--- src/rtl/fetch_stage.sv ---
// Instruction fetch: drives imem, registers one instruction per cycle into IF/ID (1-cycle latency after imem_ready).
// Backpressure: a response that IF/ID cannot take parks in a one-entry skid; a redirect over a waited access drains it first.
module fetch_stage #(
  parameter logic [31:0] RESET_PC  = 32'h0000_0000,
  parameter logic [31:0] NOP_INSTR = 32'h0000_0013
) (
  input  logic        clk,
  input  logic        rst,
  input  logic        pipeline_en,
  input  logic        redirect_valid,
  input  logic [31:0] redirect_pc,
  output logic        imem_req,
  output logic [31:0] imem_addr,
  input  logic        imem_ready,
  input  logic [31:0] imem_rdata,
  output logic [31:0] if_pc,
  output logic [31:0] if_instruction,
  output logic        if_valid
);

  typedef enum logic [1:0] {BOOT, FETCH, HOLD, DRAIN} state_t;

  state_t      state;
  logic [31:0] fetch_pc;
  logic [31:0] drain_pc;
  logic [31:0] skid_pc;
  logic [31:0] skid_instr;
  logic [31:0] redirect_tgt;
  logic        accept;

  assign redirect_tgt = redirect_pc & 32'hFFFF_FFFC;
  assign accept       = !if_valid || pipeline_en;

  // Decoded straight from the state register, so the memory sees no input-to-output path.
  assign imem_req  = (state == FETCH) || (state == DRAIN);
  assign imem_addr = (state == DRAIN) ? drain_pc : fetch_pc;

  always_ff @(posedge clk or posedge rst) begin
    if (rst) begin
      state          <= BOOT;
      fetch_pc       <= RESET_PC & 32'hFFFF_FFFC;
      drain_pc       <= 32'h0;
      skid_pc        <= 32'h0;
      skid_instr     <= NOP_INSTR;
      if_pc          <= 32'h0;
      if_instruction <= NOP_INSTR;
      if_valid       <= 1'b0;
    end else begin
      case (state)
        BOOT: begin
          state <= FETCH;
          if (redirect_valid) begin
            fetch_pc       <= redirect_tgt;
            if_valid       <= 1'b0;
            if_instruction <= NOP_INSTR;
          end
        end

        FETCH: begin
          if (redirect_valid) begin
            if_valid       <= 1'b0;
            if_instruction <= NOP_INSTR;
            fetch_pc       <= redirect_tgt;
            // The outstanding access must complete at its original address before refetching.
            if (!imem_ready) begin
              drain_pc <= fetch_pc;
              state    <= DRAIN;
            end
          end else if (imem_ready) begin
            fetch_pc <= fetch_pc + 32'd4;
            if (accept) begin
              if_pc          <= fetch_pc;
              if_instruction <= imem_rdata;
              if_valid       <= 1'b1;
            end else begin
              skid_pc    <= fetch_pc;
              skid_instr <= imem_rdata;
              state      <= HOLD;
            end
          end else if (pipeline_en) begin
            if_valid       <= 1'b0;
            if_instruction <= NOP_INSTR;
          end
        end

        HOLD: begin
          if (redirect_valid) begin
            if_valid       <= 1'b0;
            if_instruction <= NOP_INSTR;
            fetch_pc       <= redirect_tgt;
            state          <= FETCH;
          end else if (pipeline_en) begin
            if_pc          <= skid_pc;
            if_instruction <= skid_instr;
            if_valid       <= 1'b1;
            state          <= FETCH;
          end
        end

        DRAIN: begin
          if (redirect_valid) begin
            fetch_pc <= redirect_tgt;
          end
          if (imem_ready) begin
            state <= FETCH;
          end
        end

        default: state <= BOOT;
      endcase
    end
  end

endmodule

--- config.mk ---
export PLATFORM = asap7
export DESIGN_NAME = fetch_stage
export DESIGN_NICKNAME = d
export VERILOG_FILES = /design/src/rtl/fetch_stage.sv
export SDC_FILE = /design/constraint.sdc
export NUM_CORES = 1
export LEC_CHECK = 0
export BUFFER_PORTS_ARGS = -buffer_cell BUFx4_ASAP7_75t_R
export CORE_MARGIN = 1
export CORE_UTILIZATION = 40
export CORNER = BC
export CTS_BUF_LIST = BUFx2_ASAP7_75t_R
export DETAILED_ROUTE_END_ITERATION = 6
export HOLD_SLACK_MARGIN = 15.0
export PLACE_DENSITY = 0.58
export SYNTH_ARGS = -nofsm -noshare
export SYNTH_HDL_FRONTEND = slang
export SYNTH_SLANG_ARGS = --single-unit
--- constraint.sdc ---
# times in ps, capacitances in fF
create_clock -name clk -period 1290 [get_ports clk]
set_input_delay 0 -clock clk [delete_from_list [all_inputs] [get_ports clk]]
set_output_delay 0 -clock clk [all_outputs]
set_load 5 [all_outputs]
After elaboration in Yosys (flattened, before gate mapping)
Cells that the tools add are included.
{"block": "totals", "mem_bits_rw": 0, "romBits": 0, "in_bits": 69, "latch_bits": 0, "out_inout_bits": 98, "mem_count": 0, "ff_bits": 195}
{"block": "op_classes", "add_sub_neg": 1, "magnitude_cmp": 0, "muxes": 35, "div": 0, "bitwise_logic": 3, "multipliers": 0, "shifts": 0, "n_reduce_logical": 13, "n_eq_ne": 17}
{"cell": "32-bit 2-to-1 mux", "count": 16}
{"cell": "32-bit one-hot mux with 2 select lines", "count": 2}
{"cell": "32-bit one-hot mux with 3 select lines", "count": 1}
{"cell": "32-bit by 3-bit adder with 32-bit output (second input constant)", "count": 1}
{"cell": "2-bit 2-to-1 mux", "count": 7}
{"cell": "2-bit != test (second input constant)", "count": 7}
{"cell": "3-bit != test (second input constant)", "count": 4}
{"cell": "5-bit AND reduction", "count": 2}
{"cell": "4-bit != test (second input constant)", "count": 2}
{"cell": "2-bit one-hot mux with 4 select lines", "count": 1}
{"cell": "1-bit 2-to-1 mux", "count": 7}
{"cell": "6-bit AND reduction", "count": 1}
{"cell": "2-bit == test (second input constant)", "count": 2}
{"cell": "4-bit AND reduction", "count": 1}
{"cell": "1-bit NOT", "count": 3}
{"cell": "1-bit one-hot mux with 3 select lines", "count": 1}
{"cell": "3-bit AND reduction", "count": 1}
{"cell": "3-bit nonzero test", "count": 1}
{"cell": "3-bit OR reduction", "count": 1}
{"cell": "2-bit by 1-bit == test with 1-bit output (second input constant)", "count": 1}
{"cell": "2-bit logical NOT", "count": 1}
{"cell": "1-bit logical OR", "count": 2}
{"cell": "2-bit by 1-bit != test with 1-bit output (second input constant)", "count": 1}
{"cell": "2-bit AND reduction", "count": 1}
{"cell": "2 further kinds", "count": 2}

Depth between registers and ports, before layout
Gate-level depths: netlist (run 1).
{"block": "logic_depth", "depth_word": 6, "mapped_depth": 8}

Worst setup path before layout (run 1)
Ideal clock, no wire load.
{"block": "synth_path", "path_kind": "flip-flop to flip-flop", "start": "register fetch_pc[4]", "end": "register fetch_pc[18]", "setup_time_ps": 14.9, "arrival_time_ps": 231.7, "path_stages_with_launch": 7, "path_slack_ps": 1043.4, "synth_period_minus_slack_ps": 246.6, "required_time_ps": 1275.1, "n_path_buf": 1, "cell_sequence": "DFFASRHQNx1 OR4x2 OR5x2 BUFx6f OR4x2 OA211x2 NOR2x2"}
{"block": "synth_via", "elab_chain_len": 4}
{"item": "from (decl)", "line": "24", "source": "logic [31:0] fetch_pc;"}
{"item": "from (signal assigned)", "line": "41", "source": "fetch_pc <= RESET_PC & 32'hFFFF_FFFC;"}
{"item": "from (signal assigned)", "line": "53", "source": "fetch_pc <= redirect_tgt;"}
{"item": "from (signal assigned)", "line": "63", "source": "fetch_pc <= redirect_tgt;"}
{"item": "32-bit by 3-bit adder with 32-bit output", "line": "70", "source": "fetch_pc <= fetch_pc + 32'd4;"}
{"item": "32-bit 2-to-1 mux", "line": "69", "source": "end else if (imem_ready) begin"}
{"item": "32-bit 2-to-1 mux", "line": "60", "source": "if (redirect_valid) begin"}
{"item": "32-bit one-hot mux with 2 select lines", "line": "49", "source": "case (state)"}
No other way between the ends. The select of a mux whose other input is x is not followed.
A chain may end at the register's enable or synchronous reset.

Worst setup path in the final report (run 1)
{"block": "layout_path", "start": "register state[0]", "end": "register skid_instr[0]"}
{"block": "layout_via", "elab_chain_len": 2}
{"item": "from (decl)", "line": "23", "source": "state_t state;"}
{"item": "from (signal assigned)", "line": "40", "source": "state <= BOOT;"}
{"item": "from (signal assigned)", "line": "51", "source": "state <= FETCH;"}
{"item": "from (signal assigned)", "line": "67", "source": "state <= DRAIN;"}
{"item": "2-bit by 1-bit == test with 1-bit output", "line": "49"}
{"item": "4-bit AND reduction (no line)"}
{"item": "to (signal assigned)", "line": "77", "source": "skid_instr <= imem_rdata;"}
{"item": "to (decl)", "line": "27", "source": "logic [31:0] skid_instr;"}
No other way between the ends.

==> results.txt, run 1 <==
Crit path required time: 1342 ps
Vias per cell: 6.74
Port Buffer Count: 160
Hold crit path type: input pin to flop
Critical path class: flop to flop
Total CTS buffers: 17
TNS Setup: 0 ps
Sequential power share: 42.5%
Post-route insts no fill: 1,781
Cells after synthesis: 957
Core ar.: 351 um^2
CTS Sinks: 187
Syn_area_per_cell: 0.149 um^2
GR Overflow Total: 0
# DRC: 0
DR WL/cell: 2.07 um
Tmin final: 409 ps
Antenna Violating Nets Remaining: 0
CTS clk-pin slew, worst paths: 37 ps
Hold Vio Cnt, Final: 0
Hold EP: fetch_pc[19]
Total length of routed wires: 3.69 mm
Post-CTS Setup Inserts: 0
Vias in the first global route: 10,800
Crit path capture type: flop
Final setup fails: 0
Max Root-Sink Buffers: 2
Internal: 538 uW
Synthesized area: 143 um^2
# fillers: 1,821
Number of gates resized after cts: 0
#FFs+latches synth: 187
Pin count of the biggest net entering global routing: 126
Final Net Count: 1,699
R2R depth: 7
Clk_skew: 6.35 ps
Worst setup margin: 881 ps
Clock Latency Late Sink: 66 ps
Period utilization: 31.7%
Max_slew headroom: 20.0%
Drt first pass iters: 4
Hold Crit Depth: 9
Top Ports: 167
Synth cell count leaders: DFFASRHQNx1 (187), INVx1 (117), AND2x2 (85), OA21x2 (85), BUFx2 (84)
Crit-path max FO: 44
Top_reg_cell synth: DFFASRHQNx1
Peak VDD IR: 1.21 mV
Syn-to-layout area delta: 37.6%
R2r endpoint: skid_instr[0]
Switching Share: 36.9%
Outcome: finished clean
Ys Warns: 1
Top-count cell post-synth: DFFASRHQNx1
Async SR Flop Fraction: 100%
Starting density of the core: 40.6%
Peak Freq: 2.44 GHz
Share of layout cells above drive strength 1: 48.4%
Pre-CTS WS: 873 ps
First-pass GRT wire length: 5.62 mm
Routed vias: 12,000
Synth top area share: 49.7%
P_leak: 0.0935 uW
Reg2Reg Setup Slack: 881 ps
CTS tree: built
Distinct cell type count of the synthesized netlist: 36
Die area: 436 um^2
CTS H-tree lvls: 4
DRT iter0 DRCs: 347
DP Cell Count: 1,361
Cell area power density: 4340 nW/um^2
Gpl congestion: 0.557
Global-route usage over all layers: 10.1%
Pins Over Slew Limit: 0
Synth area leaders: DFFASRHQNx1 (50%), AOI21x1 (6.4%), OA21x2 (6.1%)
Clock network power share: 12.8%
Worst Max-Slew Pin Slew: 256 ps
Post-synthesis sequential area ratio: 49.7%
RR Startpoint: state[0]
RSZ-0062 raised after global routing: false
Post-DP HPWL: 2.23 mm
Dominant cell type by area after synthesis: DFFASRHQNx1
Maxcap violations: 0
ANT cells: 0
Critical path arrival: 461 ps
Comb pwr share: 44.7%
Min-delay src: redirect_pc[19]
Die Wd: 20.9 um
Chip height: 20.9 um
Root Buffer: BUFx2
# rows: 69
Critical Path Source Type: flop
Switch Pwr: 314 uW
## metal layers
layer / track usage (%) / up-vias / wire length (um)
M1: - / 4431 / -
M2: 23.9 / 6708 / 1440
M3: 20.3 / 732 / 1820
M4: 2.47 / 128 / 314
M5: 2.71 / 0 / 120
M6: 0 / 0 / 0
M7: 0 / - / 0
## through the flow
stage / hold WS, ps / area, um^2 / power, uW / util, %
5_1_grt: 15.7 / 196 / 881 / 55.9
3_5_place_dp: 19.9 / 165 / 702 / 47.1
3_3_place_gp: 20.3 / 165 / 699 / 47.1
4_1_cts: -39.2 / 188 / 846 / 53.7
6_report: 21.3 / 196 / 852 / 55.9
2_1_floorplan: 0.899 / 151 / 617 / -
## state kept, by name, summed over array words and instances (netlist names)
signal / count
if_pc: 30
state: 2
if_instruction: 32
drain_pc: 30
skid_pc: 30
if_valid: 1
fetch_pc: 30
skid_instr: 32
## cell usage in the layout (no fill, tap or decap), types with 22 or more instances in the layout
master	instances
AND2x2	85
AND3x1	35
AO21x1	69
AO221x1	31
AOI211x1	31
AOI21x1	78
BUFx2	406
BUFx4	160
DFFASRHQNx1	187
INVx1	116
NAND2x1	34
OA21x2	85
OR3x1	22
TIEHIx1	187
## worst max-delay path: stages (launching register included)
cell and delay [ps]:
DFFASRHQNx1 77, INVx1 40, AND4x2 77, NAND2x2 60
BUFx3 49, NAND2x1 21, OA21x2 18, BUFx2 13
## worst max-delay path by stage
stage	slack, ps	depth (start not counted)	to	from
floorplan	800	1	if_instruction[0]	rst
global placement	873	7	skid_pc[29]	redirect_valid
detailed placement	873	7	skid_pc[27]	redirect_valid
CTS	893	7	skid_instr[0]	state[0]
global route	868	7	skid_instr[0]	state[0]
finish	881	7	skid_instr[0]	state[0]
## cell type report
type                            count  area [um^2]  share of cell area (%)
Multi-Input combinational cell    563         60.1                    30.6
Tap cell                          138         4.02                    2.05
Sequential cell                   187         70.9                    36.1
Inverter                          117         5.15                    2.62
Timing Repair Buffer              553         45.1                    23.0
Clock buffer                       18         1.31                   0.668
Tie cell                          191         8.35                    4.25
Clock inverter                     14         1.39                   0.705
## power by group through the flow
stage | clock network, uW | registers, uW | logic, uW
floorplan | 0 | 361 | 256
global placement | 0 | 368 | 332
detailed placement | 0 | 369 | 333
CTS | 111 | 362 | 373
global route | 117 | 367 | 398
finish | 109 | 362 | 381
## cells by family (layout without fill, tap and decap cells)
kind of cell / count (synthesis) / after routing / synth area share [%]
AO/OA/AOI/OAI: 338 / 338 / 27.8
AND/OR/NAND/NOR: 224 / 224 / 14.2
buffers and inverters: 205 / 702 / 8.17
flip-flops: 187 / 187 / 49.7
other: 2 / 191 / 0.0613
XOR/XNOR: 1 / 1 / 0.112
## what timing repair did
item,in CTS,in global routing
setup endpoints to repair,0,0
endpoints found under the hold margin,201,50
hold buffers,279,109
Note: power is estimated with default switching activity, not from simulation.
==> run 2, diff against run 1 <==
Settings changed: ABC_AREA set to 1.
Clock period 1290 ps to 430 ps, I/O delays scaled along.
==> results.txt, run 2 <==
Top Ports: 167
Post-CTS Setup Inserts: 0
FF/Latch Area: 70.9 um^2
R2R depth: 9
Pin count of the biggest net entering global routing: 101
Slowest stage delay, CP: 71 ps
Total length of routed wires: 3.92 mm
Top Registers: if_instruction (32), skid_instr (32)
Vias per cell: 6.23
# DRC: 0
Hold EP: fetch_pc[30]
Tmin final: 364 ps
Hold crit path type: input pin to flop
Die Wd: 21.7 um
Min-delay src: redirect_pc[30]
Dominant cell type by area after synthesis: DFFASRHQNx1
Pins Over Slew Limit: 0
DRT iter0 DRCs: 246
CTS H-tree lvls: 4
Reg2Reg Setup Slack: 66 ps
Area occupied by multi-input gates: 70.0 um^2
P_leak: 0.107 uW
Most used cell, CP: NAND2x2
TNS Setup: 0 ps
Peak Freq: 2.75 GHz
Syn_area_per_cell: 0.134 um^2
Overall power: 3370 uW
Vias in the first global route: 11,500
Synthesized area: 156 um^2
Share of layout cells above drive strength 1: 41.0%
Hold WS: 21.5 ps
Post-synthesis sequential area ratio: 45.5%
Max Root-Sink Buffers: 2
Crit path required time: 482 ps
Die area: 472 um^2
Antenna Violating Nets Remaining: 0
Clock Latency Late Sink: 68 ps
Port Buffer Count: 160
Worst Max-Slew Pin Slew: 254 ps
Core ar.: 382 um^2
Global-route usage over all layers: 9.72%
Total CTS buffers: 17
Root Buffer: BUFx2
Commonest cells after routing, fill and taps aside: BUFx2 (468), DFFASRHQNx1 (187), TIEHIx1 (187)
First-pass GRT wire length: 5.90 mm
Hold Vio Cnt, Final: 0
DP Cell Count: 1,587
M4 routed WL: 325 um
Cells after synthesis: 1,164
Ys Warns: 1
Final Net Count: 1,979
Hold Crit Depth: 9
Post-route insts no fill: 2,067
Clk_skew: 6.70 ps
Chip height: 21.7 um
Syn-to-layout area delta: 37.7%
Critical Path Source Type: flop
Crit path capture type: flop
M2 Wirelength: 1.61 mm
Distinct cell type count of the synthesized netlist: 35
Crit-path max FO: 34
# fillers: 2,123
Period utilization: 84.7%
Critical path arrival: 416 ps
Top-count cell post-synth: DFFASRHQNx1
Maxcap violations: 0
Starting density of the core: 40.8%
Synth area leaders: DFFASRHQNx1 (46%), AO21x1 (9.4%), NOR2x1 (8.9%)
M3 routed WL: 1.87 mm
CP max stage cell: DFFASRHQNx1
Commonest non-fill, non-tap cell in the layout: BUFx2
RR Startpoint: state[0]
Max_slew headroom: 20.8%
CTS Sinks: 187
CTS tree: built
#FFs+latches synth: 187
Routed vias: 12,900
RSZ-0062 raised after global routing: false
Cell area power density: 15,700 nW/um^2
Async SR Flop Fraction: 100%
Cell Chain, Critical Path: NOR2x2, NAND2x2, INVx2, NAND2x2, NAND2x2, INVx3, OAI21x1, BUFx6f, OAI21x1
Synth cell count leaders: DFFASRHQNx1 (187), INVx1 (170), AO21x1 (168)
# rows: 72
CTS clk-pin slew, worst paths: 37 ps
Peak VDD IR: 3.82 mV
GR Overflow Total: 0
Gpl congestion: 0.545
Post-DP HPWL: 2.47 mm
Synth top area share: 45.5%
R2r endpoint: if_pc[27]
Top_reg_cell synth: DFFASRHQNx1
ANT cells: 0
Outcome: finished clean
Critical path class: flop to flop
DR WL/cell: 1.89 um
Drt first pass iters: 4
Final setup fails: 0
run 2: kinds of logic after synthesis:
| group | share of synthesized area, % |
|---|---|
| other | 0.0562 |
| XOR/XNOR | 0.103 |
| AO/OA/AOI/OAI | 22.4 |
| buffers and inverters | 9.58 |
| flip-flops | 45.5 |
| AND/OR/NAND/NOR | 22.3 |
run 2: layout make-up:
cell class                 count  area share, %
clock inverter                12          0.435
tie                          191           3.90
tap                          144           1.96
clock buffer                  20          0.680
multi-input combinational    713           32.7
timing repair buffer         625           23.7
inverter                     175           3.63
sequential                   187           33.1
run 2: layer usage:
metal / share of wire (%) / track usage [%]
M7: 0 / 0
M6: 0 / 0
M3: 48 / 18.5
M2: 41 / 23.9
M4: 8.3 / 2.74
M5: 2.7 / 2.66
run 2: through the flow:
stage / util, % / worst slack [ps] / area (um^2)
floorplan: - / 182 / 164
global placement: 46.9 / 78.3 / 179
detailed placement: 46.9 / 77.2 / 179
CTS: 53.8 / 69.5 / 206
global route: 56.1 / 45.0 / 214
finish: 56.1 / 65.9 / 214
run 2: worst max-delay path: cells and delay by family (launching register included):
kind	cells	cell delay, ps
buf+inv	3	102
simple gates	4	79
compound gates	2	79
flops	1	71
run 2: report_power, final:
part / leakage [uW] / total, uW / internal [uW] / switching [uW]
Combinational: 0.0847 / 1900 / 871 / 1030
Sequential: 0.0210 / 1150 / 964 / 183
Clock: 0.00152 / 318 / 79.6 / 238
run 2: worst max-delay path by stage:
| stage | start | endpoint | slack [ps] |
|---|---|---|---|
| global placement | state[0] | if_pc[27] | 78 |
| CTS | state[0] | if_pc[27] | 69 |
| global route | state[0] | if_pc[25] | 45 |
| detailed placement | state[0] | if_pc[27] | 77 |
| floorplan | rst | if_instruction[0] | 182 |
| finish | state[0] | if_pc[27] | 66 |
run 2: what timing repair did:
item / CTS / global route
hold endpoints to repair: 194 / 154
gates resized for setup: 0 / 0
hold buffers: 328 / 120
==> run 3, diff against run 2 <==
Settings changed: ABC_AREA 1 to 0.
Clock period 430 ps to 340 ps, I/O delays scaled along.
==> results.txt, run 3 (synthesized netlist as in run 1, its figures left out) <==
Crit-path max FO: 90
Worst Setup EP: fetch_pc[5]
Vias per cell: 6.71
GR Layer Usage M3: 20.7%
Pins Over Slew Limit: 0
Port Buffer Count: 160
Post-route insts no fill: 1,791
Worst Max-Slew Pin Slew: 228 ps
RR Startpoint: state[0]
Critical path class: flop to flop
Global-route usage over all layers: 10.2%
Chip height: 20.9 um
Final setup fails: 0
Peak Freq: 3.21 GHz
Post-route cell area: 197 um^2
Post-CTS Setup Inserts: 0
Hold WS: 20.5 ps
CTS clk-pin slew, worst paths: 39 ps
ANT cells: 0
Worst Setup SP: state[0]
TNS Setup: 0 ps
Outcome: finished clean
RSZ-0062 raised after global routing: false
Crit path capture type: flop
Starting density of the core: 40.6%
Die Wd: 20.9 um
M4 Usage GRT: 2.35%
P_leak: 0.0949 uW
Peak VDD IR: 4.14 mV
Cell area power density: 16,400 nW/um^2
Share of layout cells above drive strength 1: 48.7%
First-pass GRT wire length: 5.66 mm
Clk_skew: 7.48 ps
Period utilization: 91.5%
Drt first pass iters: 4
CTS Sinks: 187
Syn-to-layout area delta: 38.4%
Final Net Count: 1,710
Final core occ: 56.2%
Core ar.: 351 um^2
Total length of routed wires: 3.73 mm
Total CTS buffers: 17
# fillers: 1,887
Post-DP HPWL: 2.28 mm
CTS H-tree lvls: 4
DRT iter0 DRCs: 278
GR Overflow Total: 0
Grt M2 use: 24.0%
Dpl cell area: 167 um^2
R2r endpoint: fetch_pc[5]
Reg2Reg Setup Slack: 29 ps
R2R depth: 8
Critical Path Source Type: flop
Maxcap violations: 0
Routed vias: 12,000
Root Buffer: BUFx2
Max_slew headroom: 28.7%
Hold crit path type: input pin to flop
Clock Latency Late Sink: 67 ps
Die area: 436 um^2
Top Registers: if_instruction (32), skid_instr (32)
DR WL/cell: 2.08 um
Tmin final: 311 ps
Gpl congestion: 0.547
Commonest non-fill, non-tap cell in the layout: BUFx2
DP Cell Count: 1,374
GR peak layer: M2
# DRC: 0
Pin count of the biggest net entering global routing: 91
Top Ports: 167
CTS tree: built
Commonest cells after routing, fill and taps aside: BUFx2 (403), DFFASRHQNx1 (187), TIEHIx1 (187)
Crit path required time: 394 ps
Hold Vio Cnt, Final: 0
Vias in the first global route: 10,900
Max Root-Sink Buffers: 2
Critical path arrival: 365 ps
Antenna Violating Nets Remaining: 0
# rows: 69
## run 3: cell types whose count changed in the layout (fill, tap and decap cells not counted), moves of 34 or more
cell     previous run  this run
OAI21x1            71         5
AOI21x1            15        78
OA21x2             37        85
INVx1             169       116
BUFx2             468       403
NOR2x1            158        11
NAND2x1            92        34
NAND2x2            35         1
AO21x1            168        69
AND2x2             38        85
## run 3: worst min path at each step
| stage | depth (start not counted) | from | endpoint | slack [ps] |
|---|---|---|---|---|
| floorplan | 2 | redirect_pc[5] | fetch_pc[5] | 0.9 |
| global placement | 3 | redirect_pc[19] | fetch_pc[19] | 21 |
| detailed placement | 3 | redirect_pc[19] | fetch_pc[19] | 21 |
| CTS | 4 | redirect_pc[26] | fetch_pc[26] | -40 |
| global route | 8 | redirect_pc[28] | fetch_pc[28] | 14 |
| finish | 9 | redirect_pc[27] | fetch_pc[27] | 21 |
## run 3: power by group
group,internal [uW],switching (uW)
Clock,97.8,310
Sequential,1190,178
Combinational,751,706
## run 3: worst max-delay path: stages, from the launching register on
cell and delay (ps):
DFFASRHQNx1 78, INVx1 36, AND4x2 27, BUFx6f 31, AO32x1 46, AOI21x1 10, BUFx2 15, BUFx2 12
BUFx2 12
## run 3: what timing repair did
action,4_1_cts,5_1_grt
endpoints found under the hold margin,344,40
hold buffers,284,102
resized for setup,0,0
## run 3: area by class of cell
type	instances	area [um^2]	share of cell area, %
clock inverters	14	1.41	0.716
inverters	117	5.16	2.61
tie cells	191	8.35	4.23
repair buffers	564	46.3	23.4
well taps	138	4.02	2.04
clock buffers	17	1.24	0.628
multi-input cells	563	60.1	30.4
flip-flops and latches	187	70.9	35.9
## run 3: metrics by stage
step | total power (uW) | setup slack [ps]
after floorplan | 2330 | 91.7
after global placement | 2660 | 68.1
after detailed placement | 2670 | 66.0
after CTS | 3210 | 55.4
after global routing | 3340 | 18.6
final | 3230 | 28.8
## run 3: metal layers
| layer | vias up | wire (um) |
|---|---|---|
| M6 | 0 | 0 |
| M1 | 4452 | - |
| M7 | - | 0 |
| M5 | 0 | 113 |
| M2 | 6709 | 1440 |
| M3 | 730 | 1840 |
| M4 | 120 | 326 |
